### config.mk
export PLATFORM = ihp-sg13g2
export DESIGN_NAME = serial_word_rx
export DESIGN_NICKNAME = d
export VERILOG_FILES = /design/src/rtl/serial_word_rx_pkg.sv /design/src/rtl/serial_word_rx_shift_in.sv /design/src/rtl/serial_word_rx.sv
export SDC_FILE = /design/constraint.sdc
export NUM_CORES = 1
export LEC_CHECK = 0
export BUFFER_PORTS_ARGS = -buffer_cell sg13g2_buf_1
export CAP_MARGIN = 15
export CORE_MARGIN = 20
export CORE_UTILIZATION = 57
export CTS_CLUSTER_DIAMETER = 30
export DETAILED_ROUTE_END_ITERATION = 6
export PLACE_DENSITY = 0.81
export REMOVE_ABC_BUFFERS = 1
export SYNTH_ARGS = -nofsm -noshare
export SYNTH_HDL_FRONTEND = slang
export SYNTH_SLANG_ARGS = --single-unit
### constraint.sdc
create_clock -name clk -period 1.5 [get_ports clk]
set_input_delay 0.15 -clock clk [delete_from_list [all_inputs] [get_ports clk]]
set_output_delay 0.15 -clock clk [all_outputs]
set_load 0.1 [all_outputs]
### src/rtl/serial_word_rx_pkg.sv
// Shared definitions for the serial word receiver and its sub-module.
package serial_word_rx_pkg;

  typedef enum logic {
    ST_IDLE  = 1'b0,
    ST_SHIFT = 1'b1
  } state_t;

  localparam int DEFAULT_WIDTH = 8;

  // Width of a counter able to hold 0..n-1; at least one bit.
  function automatic int clog2(input int n);
    int r;
    r = 0;
    while ((1 << r) < n) r++;
    return (r < 1) ? 1 : r;
  endfunction

endpackage

### src/rtl/serial_word_rx_shift_in.sv
// LSB-first shift register with bit counter; presents the word including the bit
// being sampled so the completing edge can load it directly.
module serial_shift_in
  import serial_word_rx_pkg::*;
#(
  parameter int WIDTH = DEFAULT_WIDTH
) (
  input  logic             clk,
  input  logic             reset,
  input  logic             bit_in,
  input  logic             load,
  input  logic             shift,
  output logic [WIDTH-1:0] word,
  output logic             done
);

  localparam int CW = clog2(WIDTH);

  logic [WIDTH-1:0] sreg;
  logic [CW-1:0]    cnt;

  always_comb begin
    word      = sreg;
    word[cnt] = bit_in;
  end

  assign done = shift && (cnt == CW'(WIDTH - 1));

  always_ff @(posedge clk or posedge reset) begin
    if (reset) begin
      sreg <= '0;
      cnt  <= '0;
    end else if (load) begin
      // A load always discards whatever partial word was being collected.
      sreg <= {{(WIDTH-1){1'b0}}, bit_in};
      cnt  <= CW'(1);
    end else if (shift) begin
      sreg <= word;
      cnt  <= done ? '0 : cnt + CW'(1);
    end
  end

endmodule

### src/rtl/serial_word_rx.sv
// Serial-to-parallel receiver: assembles LSB-first words, optionally re-negates
// them and offers them on a valid/ready handshake with overrun/frame reporting.
//
// state    | meaning
// ST_IDLE  | waiting for start; bit_in ignored
// ST_SHIFT | collecting bits 1..WIDTH-1 of a word
module serial_word_rx
  import serial_word_rx_pkg::*;
#(
  parameter int WIDTH     = DEFAULT_WIDTH,
  parameter bit UNDO_COMP = 1'b1
) (
  input  logic             clk,
  input  logic             reset,
  input  logic             bit_in,
  input  logic             start,
  input  logic             word_ready,
  input  logic             err_clr,
  output logic [WIDTH-1:0] word_out,
  output logic             word_valid,
  output logic             overrun,
  output logic             frame_err
);

  state_t           state, state_nx;
  logic             load, shift, restart, done;
  logic [WIDTH-1:0] assembled, result;
  logic             drop;

  serial_shift_in #(.WIDTH(WIDTH)) u_shift_in (
    .clk    (clk),
    .reset  (reset),
    .bit_in (bit_in),
    .load   (load),
    .shift  (shift),
    .word   (assembled),
    .done   (done)
  );

  always_ff @(posedge clk or posedge reset) begin
    if (reset) state <= ST_IDLE;
    else       state <= state_nx;
  end

  always_comb begin
    state_nx = state;
    case (state)
      ST_IDLE:  if (start) state_nx = ST_SHIFT;
      ST_SHIFT: begin
        if (start)     state_nx = ST_SHIFT;
        else if (done) state_nx = ST_IDLE;
      end
      default:  state_nx = ST_IDLE;
    endcase
  end

  always_comb begin
    load    = 1'b0;
    shift   = 1'b0;
    restart = 1'b0;
    case (state)
      ST_IDLE:  load = start;
      ST_SHIFT: begin
        load    = start;
        restart = start;
        shift   = !start;
      end
      default: ;
    endcase
  end

  // Two's complement wraps, so the most-negative value maps to itself.
  assign result = UNDO_COMP ? (~assembled + WIDTH'(1)) : assembled;
  assign drop   = done && word_valid && !word_ready;

  always_ff @(posedge clk or posedge reset) begin
    if (reset) begin
      word_out   <= '0;
      word_valid <= 1'b0;
      overrun    <= 1'b0;
      frame_err  <= 1'b0;
    end else begin
      frame_err <= restart;
      if (done && !drop) begin
        word_out   <= result;
        word_valid <= 1'b1;
      end else if (word_valid && word_ready) begin
        word_valid <= 1'b0;
      end
      if (drop)         overrun <= 1'b1;
      else if (err_clr) overrun <= 1'b0;
    end
  end

endmodule

## After elaboration in Yosys (flattened, before gate mapping)

Index checks and enable logic that the tools add are counted.
Widths: inputs -> output; s select.

- Add/subtract/negate cells: 2
- $mul: 0
- Divide/modulo/power cells: 0
- Order comparisons: 2
- Eq/ne operators: 1
- Shifts and indexed selects: 0
- Multiplexer cells: 18
- Bitwise logic cells: 2
- Reductions and logical operators: 12

Operators with widths:

| operator | count |
|---|---|
| $mux 8 | 2 |
| $mux 1 | 10 |
| $mux 3 | 3 |
| $add 8x1->8 const B | 1 |
| $bwmux 8 | 1 |
| $not 8->8 | 1 |
| $logic_and 1x1->1 | 6 |
| $reduce_bool 2->1 | 3 |
| $lt 3x4->1 const B | 1 |
| $add 3x1->3 const B | 1 |
| $demux 1 s3 | 1 |
| $eq 3x3->1 const B | 1 |
| $ge 3x1->1 const B | 1 |
| $logic_not 1->1 | 3 |
| $pmux 1 s2 | 1 |
| $not 1->1 | 1 |

- Flip-flop bits (word level): 23
- Latch bits: 0
- RAM bits: 0
- ROM bits: 0
- Bits of input ports: 6
- Output and inout port bits: 11
- Logic and storage cells: 44
- Memories kept: 0

## Logic depth before layout (Yosys ltp)

Gate-level depths: netlist (run 1).

- Depth after elaboration: 8
- Depth in mapped cells: 7
- Depth with buffers taken out: 6

## Cells and area by module

A second synthesis (run 1) with hierarchy kept.

- Cell total of the unflattened synthesis: 127
- Area, all modules: 2239.0 µm²

Modules (own cells, without submodules):

| module | times used | cells an instance | area an instance (µm²) | sequential area each (µm²) |
|---|---|---|---|---|
| serial_shift_in | 1 | 75 | 1251.9 | 538.9 |
| serial_word_rx | 1 | 52 | 987.0 | 587.9 |

## Worst setup path before layout (run 1)

Ideal clock, no wire load.

- Path type: register to register
- Start: register u_shift_in.cnt[1]
- End: register word_out[6]
- Library setup time: 0.128 ns
- Data arrival time: 1.105 ns
- Required time: 1.372 ns
- Path slack: 0.267 ns
- Cell stages (with the launch flop): 8
- Buffers on the path: 1
- Period minus slack after synthesis: 1.233 ns
- Cell sequence: dfrbpq_1 buf_16 nor2_2 or3_2 a221oi_1 nand3b_1 xnor2_1 o21ai_1

- Longest elaborated chain between the ends: 7
- Elaborated cells between the ends (all ways): 14
- Those cells by class: add/sub: 1; order compare: 2; eq/ne: 1; mux: 3; bitwise: 1; reduce/logical: 6

Ends and longest elaborated chain:

| what | RTL line | RTL |
|---|---|---|
| from (decl) | serial_word_rx_shift_in.sv:20 | `logic [CW-1:0] cnt;` |
| from (signal assigned) | serial_word_rx_shift_in.sv:39 | `cnt <= done ? '0 : cnt + CW'(1);` |
| $lt 3x4->1 (implied by the code) / $ge 3x1->1 (equally long branches) | serial_word_rx_shift_in.sv:24 | `word[cnt] = bit_in;` |
| $logic_and 1x1->1 (implied by the code) | serial_word_rx_shift_in.sv:24 |  |
| $mux 1 (implied by the code) | serial_word_rx_shift_in.sv:24 |  |
| $demux 1 s3 | serial_word_rx_shift_in.sv:24 |  |
| $bwmux 8 | serial_word_rx_shift_in.sv:24 |  |
| $not 8->8 | serial_word_rx.sv:73 | `assign result = UNDO_COMP ? (~assembled + WIDTH'(1)) : assembled;` |
| $add 8x1->8 | serial_word_rx.sv:73 |  |
| to (signal assigned) | serial_word_rx.sv:85 | `word_out <= result;` |
| to (decl) | serial_word_rx.sv:19 | `output logic [WIDTH-1:0] word_out,` |

Several ways; a longest one is shown, not always the timed one.
A chain may end at the register's enable or synchronous reset.

## Worst setup path in the final report (run 1)

- Start: register u_shift_in.cnt[0]
- End: register word_out[6]

Same word-level chain as after synthesis.

==> metrics.cfg, run 1 <==
[run_status]
status=finished clean

[sta]
period_minus_slack_ps=1340
relSlewSlack_pct=82.9
rsz0062_at_grt=no
min_period_over_period_pct=89.5
max_freq_mhz=745
worst_slack_ps=157
setup_viol=0
worst_slew_pin_slew_ps=429
drv_slew=0
tns_ps=0
hold_ws_ps=160
hold_viol=0
drv_fanout=0
finClkSkew_ps=3.99

[synthesis]
yosys_warnings=1
ys_ff_latch=23
synthCells=133
syn_area_sq_mm=0.00224
synth_cell_type_count=27
yosysSeqAreaShare_pct=50.4
synth.avg_cell_area_sq_um=16.8

[power]
leakagePower_uw=0.0824
swShare_pct=36.0
pwr-share-clk_pct=9.5
p_seq_share_pct=54.1
p_int_uw=1250
p_switching_uw=699
power.total_uw=1950
powerDensity_mw_per_mm2=805
ir_drop_mv=3.83
p_comb_share_pct=36.4

[hold_path]
hp-class=in -> reg

[cells_and_area]
finish.net_count=169
area_growth_pct=8.03
multi_input_area_sq_um=987
layout-drive-gt1-share_pct=6.17
diodes=0
fill_cells=170
register_area_sq_mm=0.00113

[clocking]
clk_pin_slew_worst_paths_ps=60
cts_root_buf=buf_2
cts_tree=done
clock_path_buffers=2
cts_resized=0
cts_htree_levels=2
cts.sinks=23
clock_latency_ps=190
numCtsBuffers=5

[critical_path]
worstSetupPathType=reg -> reg
crit_top_cell=nand3b_1
crit_buf_inv=1
rrSetupSlack_ps=160
crit_chain=buf_1, nand3b_1, mux2_1, nor3_1, nand3b_1, xnor2_1, o21ai_1
max_stage_delay_ps=250
worstSetupEndpointType=flop
path_delay_family=simple AND/OR/NAND/NOR gates
critical_path.slowest_cell=dfrbpq_1
startpoint_type=flop
crit_fanout=7
arrival_ps=1410
cp.required_ps=1570

[detailed_routing]
drt_iter0_markers=105
wirelength_microns=3480
drc=0
metal4RoutedLength_microns=205
drt-metal2-wl_microns=1870
viasPerCell=6.10
dr_wl_metal3_microns=1410
vias=988
final_antenna_net_count=0
first_pass_iters=4
routedWlPerCell_microns=21.5

[floorplanning]
die_area_sq_mm=0.0105
start_util_pct=63.2
ios=17
row_count=15
tap_cells=0
coreArea_sq_mm=0.00354
die_w_microns=103
dieHeight_microns=103

[global_routing]
metal4_usage_pct=0
grt_overflow=0
grt_busiest_layer=Metal2
grt_max_degree=9
use_metal3_pct=7.25
grt_antenna_before_repair=0
grt_pass1_vias=959
grt_first_pass_wirelength_microns=5800
grt_use_metal2_pct=13.4
grt_usage_pct=4.96

[job]
cap_violations=0

[placed_design]
numPortBuffers=16
hpwl_microns=2820
place_ws_ps=133
place_congestion=0.472

path summary, 6_finish.rpt:
kind,startpoint,end,cells past startpoint
max in group asynchronous,reset,u_shift_in.sreg[6]$_DFFE_PP0P_,3
hold / removal,start,u_shift_in.sreg[7]$_DFFE_PP0P_,2
setup reg to reg,u_shift_in.cnt[0]$_DFFE_PP0P_,word_out[6]$_DFFE_PP0P_,7
setup / recovery,u_shift_in.cnt[0]$_DFFE_PP0P_,word_out[6]$_DFFE_PP0P_,7
min in group asynchronous,reset,word_out[0]$_DFFE_PP0P_,2
hold reg to reg,word_out[3]$_DFFE_PP0P_,word_out[3]$_DFFE_PP0P_,2
kinds of logic after synthesis:
| family | share of synthesized area, % |
|---|---|
| AOI/OAI and AO/OA | 10.9 |
| and+or+nand+nor | 21.8 |
| muxes | 4.95 |
| xor gates and xnor gates | 6.49 |
| buffers and inverters | 5.52 |
| DFF | 50.4 |
synth_stat cells:
library cell,number,area [sq um]
nor2b_1,6,54.4
nor2_2,1,10.9
nor3_1,2,18.1
dfrbpq_1,23,1130
nand2_1,16,116
nand3b_1,5,63.5
or3_2,1,14.5
o21ai_1,12,109
buf_16,1,45.4
xnor2_1,9,131
or2_1,2,18.1
mux2_1,5,90.7
a21o_1,3,38.1
nand3_1,3,27.2
buf_1,4,29.0
buf_2,1,9.07
nor2_1,12,87.1
and2_1,2,18.1
a21oi_1,9,81.6
inv_2,1,7.26
xor2_1,1,14.5
inv_1,6,32.7
or3_1,1,12.7
a221oi_1,1,14.5
nor4_1,1,10.9
mux2_2,1,20.0
nand2b_1,4,36.3
placed cells by master (no fill, tap or decap):
cell type  count
nor4_1         1
nand2_1       16
or2_1          2
nor2_2         1
nand3b_1       5
nor2_1        12
buf_2          6
nand2b_1       4
buf_1         28
xor2_1         1
a21o_1         3
a21oi_1        9
inv_2          1
inv_1          7
and2_1         2
xnor2_1        9
nor2b_1        6
mux2_2         1
or3_2          1
a221oi_1       1
nand3_1        3
dfrbpq_1      23
o21ai_1       12
or3_1          1
mux2_1         5
nor3_1         2
final cells by class:
cell class,count,area share (%)
Inverter,7,1.65
Timing Repair Buffer,29,8.78
Sequential cell,23,46.6
Clock inverter,1,0.225
Clock buffer,5,1.88
Multi-Input combinational cell,97,40.8
power groups by stage:
stage / Sequential, uW / Clock, uW / Combinational (uW)
floorplan: 1420 / 0 / 228
global placement: 1060 / 0 / 689
detailed placement: 1070 / 0 / 703
CTS: 1050 / 192 / 705
global route: 1060 / 211 / 753
finish: 1050 / 185 / 709
registers in the layout, indices dropped and copies added, names as in the netlist:
signal,flops
overrun,1
word_out,8
state,1
frame_err,1
u_shift_in.cnt,3
word_valid,1
u_shift_in.sreg,8
metal layers:
metal / up-vias / share of wire, %
Metal5: - / 0
Metal4: 0 / 5.9
Metal3: 38 / 40
Metal2: 433 / 54
Metal1: 517 / -
stage by stage:
step,instance area (sq um),util (%),std cells
2_1_floorplan,2150,-,127
3_3_place_gp,2350,66.4,154
3_5_place_dp,2350,66.4,154
4_1_cts,2400,67.8,160
5_1_grt,2420,68.3,162
6_report,2420,68.3,162
what timing repair did:
action,CTS,global route
endpoints found under the setup margin,0,1
setup buffers,0,2
hold buffers,0,0
hold endpoints to repair,0,0
Note: power is estimated with default switching activity, not from simulation.
==> run 2: changes to the inputs <==
--- a/config.mk
+++ b/config.mk
@@ -7,10 +7,10 @@
 export LEC_CHECK = 0
 export BUFFER_PORTS_ARGS = -buffer_cell sg13g2_buf_1
 export CAP_MARGIN = 15
-export CORE_MARGIN = 20
-export CORE_UTILIZATION = 57
+export CORE_AREA = 20 20 83 86
 export CTS_CLUSTER_DIAMETER = 30
 export DETAILED_ROUTE_END_ITERATION = 6
+export DIE_AREA = 0 0 103 106
 export PLACE_DENSITY = 0.81
 export REMOVE_ABC_BUFFERS = 1
 export SYNTH_ARGS = -nofsm -noshare
==> constraint.sdc (replaced) <==
create_clock -name clk -period 1.7 [get_ports clk]
set_input_delay 0.17 -clock clk [delete_from_list [all_inputs] [get_ports clk]]
set_output_delay 0.17 -clock clk [all_outputs]
set_load 0.1 [all_outputs]
==> run 2 against run 1 <==
Worst setup slack improved by 140 ps; maximum frequency down 4.2%; clock power is 12% lower; via count decreased by 5.2%; sequential share of layout area is 0.46 points higher; final cell count decreased by 1.9%; clock skew up 5.5 ps; wire length fell by 5.9%; critical endpoint is now word_out[7]$_DFFE_PP0P_; largest cell class unchanged.
==> metrics.cfg, run 2 (synthesis results as in run 1) <==
[cells_and_area]
fill_cells=195  ; +15%
area_growth_pct=6.97
diodes=0  ; unchanged
register_area_sq_mm=0.00113  ; unchanged
layout-drive-gt1-share_pct=5.66  ; -0.51 points
multi_input_area_sq_um=987  ; unchanged
top_regs=u_shift_in.sreg (8), word_out (8), u_shift_in.cnt (3)
mostFrequentLayoutCell=buf_1
fin_util_pct=63.4  ; -4.9 points
layout_common_cells=buf_1 (26), dfrbpq_1 (23), nand2_1 (16), nor2_1 (12), o21ai_1 (12)
fin_area_sq_mm=0.00239  ; -0.98%
finish.net_count=166  ; -1.8%

[sta]
hold_ws_ps=162  ; +2.18 ps
max_freq_mhz=714  ; -4.2%
drv_fanout=0  ; unchanged
drv_slew=0  ; unchanged
rsz0062_at_grt=no
min_period_over_period_pct=82.4  ; -7.1 points
tns_ps=0  ; unchanged
worst_slew_pin_slew_ps=428  ; -1.28 ps
relSlewSlack_pct=82.9  ; about the same
period_minus_slack_ps=1400  ; +58.6 ps
setup_viol=0  ; unchanged
finClkSkew_ps=9.45  ; +5.46 ps
hold_viol=0  ; unchanged

[power]
ir_drop_mv=2.67  ; -30%
leakagePower_uw=0.0974  ; +18%
powerDensity_mw_per_mm2=712  ; -12%

[clocking]
cts.sinks=23  ; unchanged
cts_resized=0  ; unchanged
cts_setup_buffers=0  ; unchanged
cts_htree_levels=2  ; unchanged
clock_path_buffers=2  ; unchanged
numCtsBuffers=5  ; unchanged
ctsHoldBuffers=0  ; unchanged
cts_tree=done
cts_root_buf=buf_2
clk_pin_slew_worst_paths_ps=60  ; about the same
clock_latency_ps=200  ; about the same

[critical_path]
worstSetupEndpointType=flop
worstSetupPathType=reg -> reg
arrival_ps=1470  ; +60 ps
cp.required_ps=1770  ; +200 ps
startpoint_type=flop
crit_fanout=6  ; -1

[global_routing]
grt_overflow=0  ; unchanged
grt_usage_pct=4.60  ; -0.35 points
grt_pass1_vias=944  ; -1.6%
grt_first_pass_wirelength_microns=5540  ; -4.5%
grt_antenna_before_repair=0  ; unchanged
grt_max_degree=9  ; unchanged

[detailed_routing]
routedWlPerCell_microns=20.6  ; -4.2%
drc=0  ; unchanged
final_antenna_net_count=0  ; unchanged
viasPerCell=5.89  ; -3.4%
vias=937  ; -5.2%
wirelength_microns=3270  ; -5.9%
drt_iter0_markers=55  ; -48%
first_pass_iters=4  ; unchanged

[floorplanning]
start_util_pct=59.3  ; -4.0 points
dieHeight_microns=106  ; +3.3%
die_area_sq_mm=0.0109  ; +3.6%
ios=17  ; unchanged
tap_cells=0  ; unchanged
die_w_microns=103  ; +0.34%
coreArea_sq_mm=0.00377  ; +6.7%
row_count=16  ; +1

[hold_path]
hp-class=in -> reg

[placed_design]
hpwl_microns=2700  ; -4.1%
place_congestion=0.500  ; +6.0%
numPortBuffers=16  ; unchanged
dpl-instance-area_sq_mm=0.00234  ; -0.31%

[job]
cap_violations=0  ; unchanged

[run_status]
status=finished clean

[run 2: layer usage]
layer	vias up	global-route usage, %	wire [microns]
Metal4	2	0	35
Metal3	14	6.62	1370
Metal1	512	-	-
Metal2	409	12.7	1860
Metal5	-	0	7
[run 2: path summary, 6_finish.rpt]
kind | start | end | slack (ps) | cells past startpoint
max | u_shift_in.cnt[0]$_DFFE_PP0P_ | word_out[7]$_DFFE_PP0P_ | 300 | 6
max reg2reg | u_shift_in.cnt[0]$_DFFE_PP0P_ | word_out[7]$_DFFE_PP0P_ | 300 | 6
min in group asynchronous | reset | overrun$_DFFE_PP0P_ | 240 | 2
min | err_clr | overrun$_DFFE_PP0P_ | 160 | 3
min reg2reg | word_out[6]$_DFFE_PP0P_ | word_out[6]$_DFFE_PP0P_ | 290 | 2
max in group asynchronous | reset | u_shift_in.sreg[3]$_DFFE_PP0P_ | 1010 | 4
[run 2: cell type report]
class / count / area share, %
clock buffers: 5 / 1.90
clock inverters: 1 / 0.227
inverters: 7 / 1.67
multi-input cells: 97 / 41.2
flip-flops and latches: 23 / 47.1
repair buffers: 26 / 7.88
[run 2: critical path, cell delays in order, from the launching register on]
cell and delay (ps):
dfrbpq_1 250, mux2_1 200, nand3b_1 130, a221oi_1 330, nand3_1 160, xnor2_1 130, o21ai_1 80
[run 2: power breakdown]
group / internal, uW / switching [uW] / total (uW)
sequential: 884 / 45.2 / 929
combinational: 148 / 463 / 611
clock: 60.4 / 102 / 163
[run 2: stage by stage]
stage	total power, uW	instances	setup WS [ps]
after CTS	1710	159	296
after global placement	1550	153	383
after floorplan	1450	127	381
after global routing	1780	159	166
final	1700	159	299
after detailed placement	1560	153	315
==> run 3: changes to the inputs <==
--- a/config.mk
+++ b/config.mk
@@ -7,10 +7,10 @@
 export LEC_CHECK = 0
 export BUFFER_PORTS_ARGS = -buffer_cell sg13g2_buf_1
 export CAP_MARGIN = 15
-export CORE_AREA = 20 20 83 86
+export CORE_MARGIN = 20
+export CORE_UTILIZATION = 57
 export CTS_CLUSTER_DIAMETER = 30
 export DETAILED_ROUTE_END_ITERATION = 6
-export DIE_AREA = 0 0 103 106
 export PLACE_DENSITY = 0.81
 export REMOVE_ABC_BUFFERS = 1
 export SYNTH_ARGS = -nofsm -noshare
==> constraint.sdc (replaced) <==
create_clock -name clk -period 1.35 [get_ports clk]
set_input_delay 0.135 -clock clk [delete_from_list [all_inputs] [get_ports clk]]
set_output_delay 0.135 -clock clk [all_outputs]
set_load 0.1 [all_outputs]
==> run 3 against run 2 <==
Maximum frequency grew 13%; hold slack lost 28 ps; wire length is 1.7% lower; die area decreased by 3.5%; non-clock buffer count grew 4; sequential power rose by 27%; critical path type unchanged; highest routed layer is now Metal4; sequential cell count unchanged.
==> metrics.cfg, run 3 (synthesis results as in run 1) <==
[critical_path]
startpoint_type=flop
arrival_ps=1300  ; -170 ps
critical_path.slowest_cell=dfrbpq_2
crit_fanout=6  ; unchanged
r2r_cells=7  ; +1
path_delay_family=compound AO/OA/AOI/OAI gates
worstSetupPathType=reg -> reg
crit_buf_inv=1  ; +1
cp.required_ps=1410  ; -360 ps
cp.depth=7  ; +1
crit_chain=mux2_1, nand3b_1, a221oi_1, buf_2, nand3b_1, xnor2_1, o21ai_1
crit_top_cell=nand3b_1
worstSetupEndpointType=flop
max_stage_delay_ps=230  ; -100 ps

[sta]
min_period_over_period_pct=91.8  ; +9.3 points
setup_viol=0  ; unchanged
relSlewSlack_pct=83.0  ; about the same
hold_viol=0  ; unchanged
worst_slew_pin_slew_ps=427  ; -0.178 ps
worst_slack_ps=111  ; -187 ps
period_minus_slack_ps=1240  ; -163 ps
drv_fanout=0  ; unchanged
hold_ws_ps=135  ; -27.9 ps
rsz0062_at_grt=no
finClkSkew_ps=5.72  ; -3.73 ps
max_freq_mhz=807  ; +13%
drv_slew=0  ; unchanged

[detailed_routing]
vias=913  ; -2.6%
final_antenna_net_count=0  ; unchanged
dr_wl_metal3_microns=1360  ; -0.58%
first_pass_iters=2  ; -2
viasPerCell=5.60  ; -5.0%
drt-metal2-wl_microns=1800  ; -3.2%
wirelength_microns=3220  ; -1.7%
drt_iter0_markers=71  ; +29%
drc=0  ; unchanged
routedWlPerCell_microns=19.7  ; -4.2%
metal4RoutedLength_microns=53  ; +51%

[clocking]
cts_tree=done
cts.sinks=23  ; unchanged
cts_htree_levels=2  ; unchanged
clk_pin_slew_worst_paths_ps=60  ; about the same
clock_latency_ps=190  ; about the same
numCtsBuffers=5  ; unchanged
ctsHoldBuffers=0  ; unchanged
clock_path_buffers=2  ; unchanged
cts_root_buf=buf_2

[cells_and_area]
top_regs=u_shift_in.sreg (8), word_out (8), u_shift_in.cnt (3)
layout-drive-gt1-share_pct=9.82  ; +4.2 points
diodes=0  ; unchanged
fin_util_pct=69.0  ; +5.6 points
layout_common_cells=buf_1 (27), dfrbpq_1 (20), nand2_1 (16), nor2_1 (12), o21ai_1 (12)
finish.net_count=170  ; +2.4%
area_growth_pct=9.08
mostFrequentLayoutCell=buf_1

[global_routing]
grt_use_metal2_pct=12.0  ; -0.76 points
grt_antenna_before_repair=0  ; unchanged
grt_overflow=0  ; unchanged
grt_usage_pct=4.46  ; -0.15 points
grt_max_degree=9  ; unchanged
grt_pass1_vias=930  ; -1.5%
grt_first_pass_wirelength_microns=5260  ; -5.2%
metal4_usage_pct=0  ; unchanged
grt_busiest_layer=Metal2
use_metal3_pct=6.57  ; -0.045 points

[placed_design]
place_congestion=0.471  ; -5.8%
hpwl_microns=2570  ; -4.8%
place_ws_ps=-0.974  ; -316 ps
numPortBuffers=16  ; unchanged

[floorplanning]
start_util_pct=63.2  ; +4.0 points
tap_cells=0  ; unchanged
die_w_microns=103  ; -0.34%
die_area_sq_mm=0.0105  ; -3.5%
coreArea_sq_mm=0.00354  ; -6.2%
dieHeight_microns=103  ; -3.2%
ios=17  ; unchanged
row_count=15  ; -1

[hold_path]
hp-class=in -> reg
hold_depth=3  ; unchanged

[power]
powerDensity_mw_per_mm2=887  ; +25%
ir_drop_mv=5.38  ; +100%
leakagePower_uw=0.0798  ; -18%

[run_status]
status=finished clean

[job]
cap_violations=0  ; unchanged

==> run 3: worst min-delay path, delay by kind of cell <==
kind | cells | cell delay [ps]
buffers and inverters | 1 | 50
and+or+nand+nor | 1 | 60
AOI/OAI and AO/OA | 1 | 40
==> run 3: final timing paths <==
check                                               from                      end  slack [ps]
setup / recovery           u_shift_in.cnt[0]$_DFFE_PP0P_  word_out[6]$_DFFE_PP0P_         110
hold reg to reg                  word_out[4]$_DFFE_PP0P_  word_out[4]$_DFFE_PP0P_         280
max in group asynchronous                          reset   word_valid$_DFFE_PP0P_         800
min in group asynchronous                          reset  word_out[2]$_DFFE_PP0P_         260
setup reg to reg           u_shift_in.cnt[0]$_DFFE_PP0P_  word_out[6]$_DFFE_PP0P_         110
hold / removal                                   err_clr      overrun$_DFFE_PP0P_         130
==> run 3: per-layer routing <==
layer	part of all wire [%]	vias up
Metal4	1.6	0
Metal1	-	517
Metal5	0	-
Metal3	42	8
Metal2	56	388
==> run 3: repair_timing <==
action,4_1_cts,5_1_grt
setup buffers,1,1
resized for setup,0,4
endpoints found under the setup margin,2,4
pin swaps,1,1
==> run 3: through the flow <==
stage	cells	cell area [sq um]	setup TNS [ps]	power [uW]
global placement	155	2360	0	1950
floorplan	127	2150	0	1830
finish	163	2440	0	2160
detailed placement	155	2360	-0.974	1970
global route	163	2440	0	2250
CTS	162	2420	0	2170
==> run 3: where the power goes <==
part           internal, uW  switching [uW]
Combinational           199             584
Clock                  76.2             129
Sequential             1120            58.5
Total                  1390             772
==> run 3: area by class of cell <==
class                   count  area [sq um]
flip-flops and latches     23          1130
inverters                   7          39.9
fillers                   182          1100
repair buffers             30           223
clock inverters             1          5.44
clock buffers               5          45.4
multi-input cells          97           994
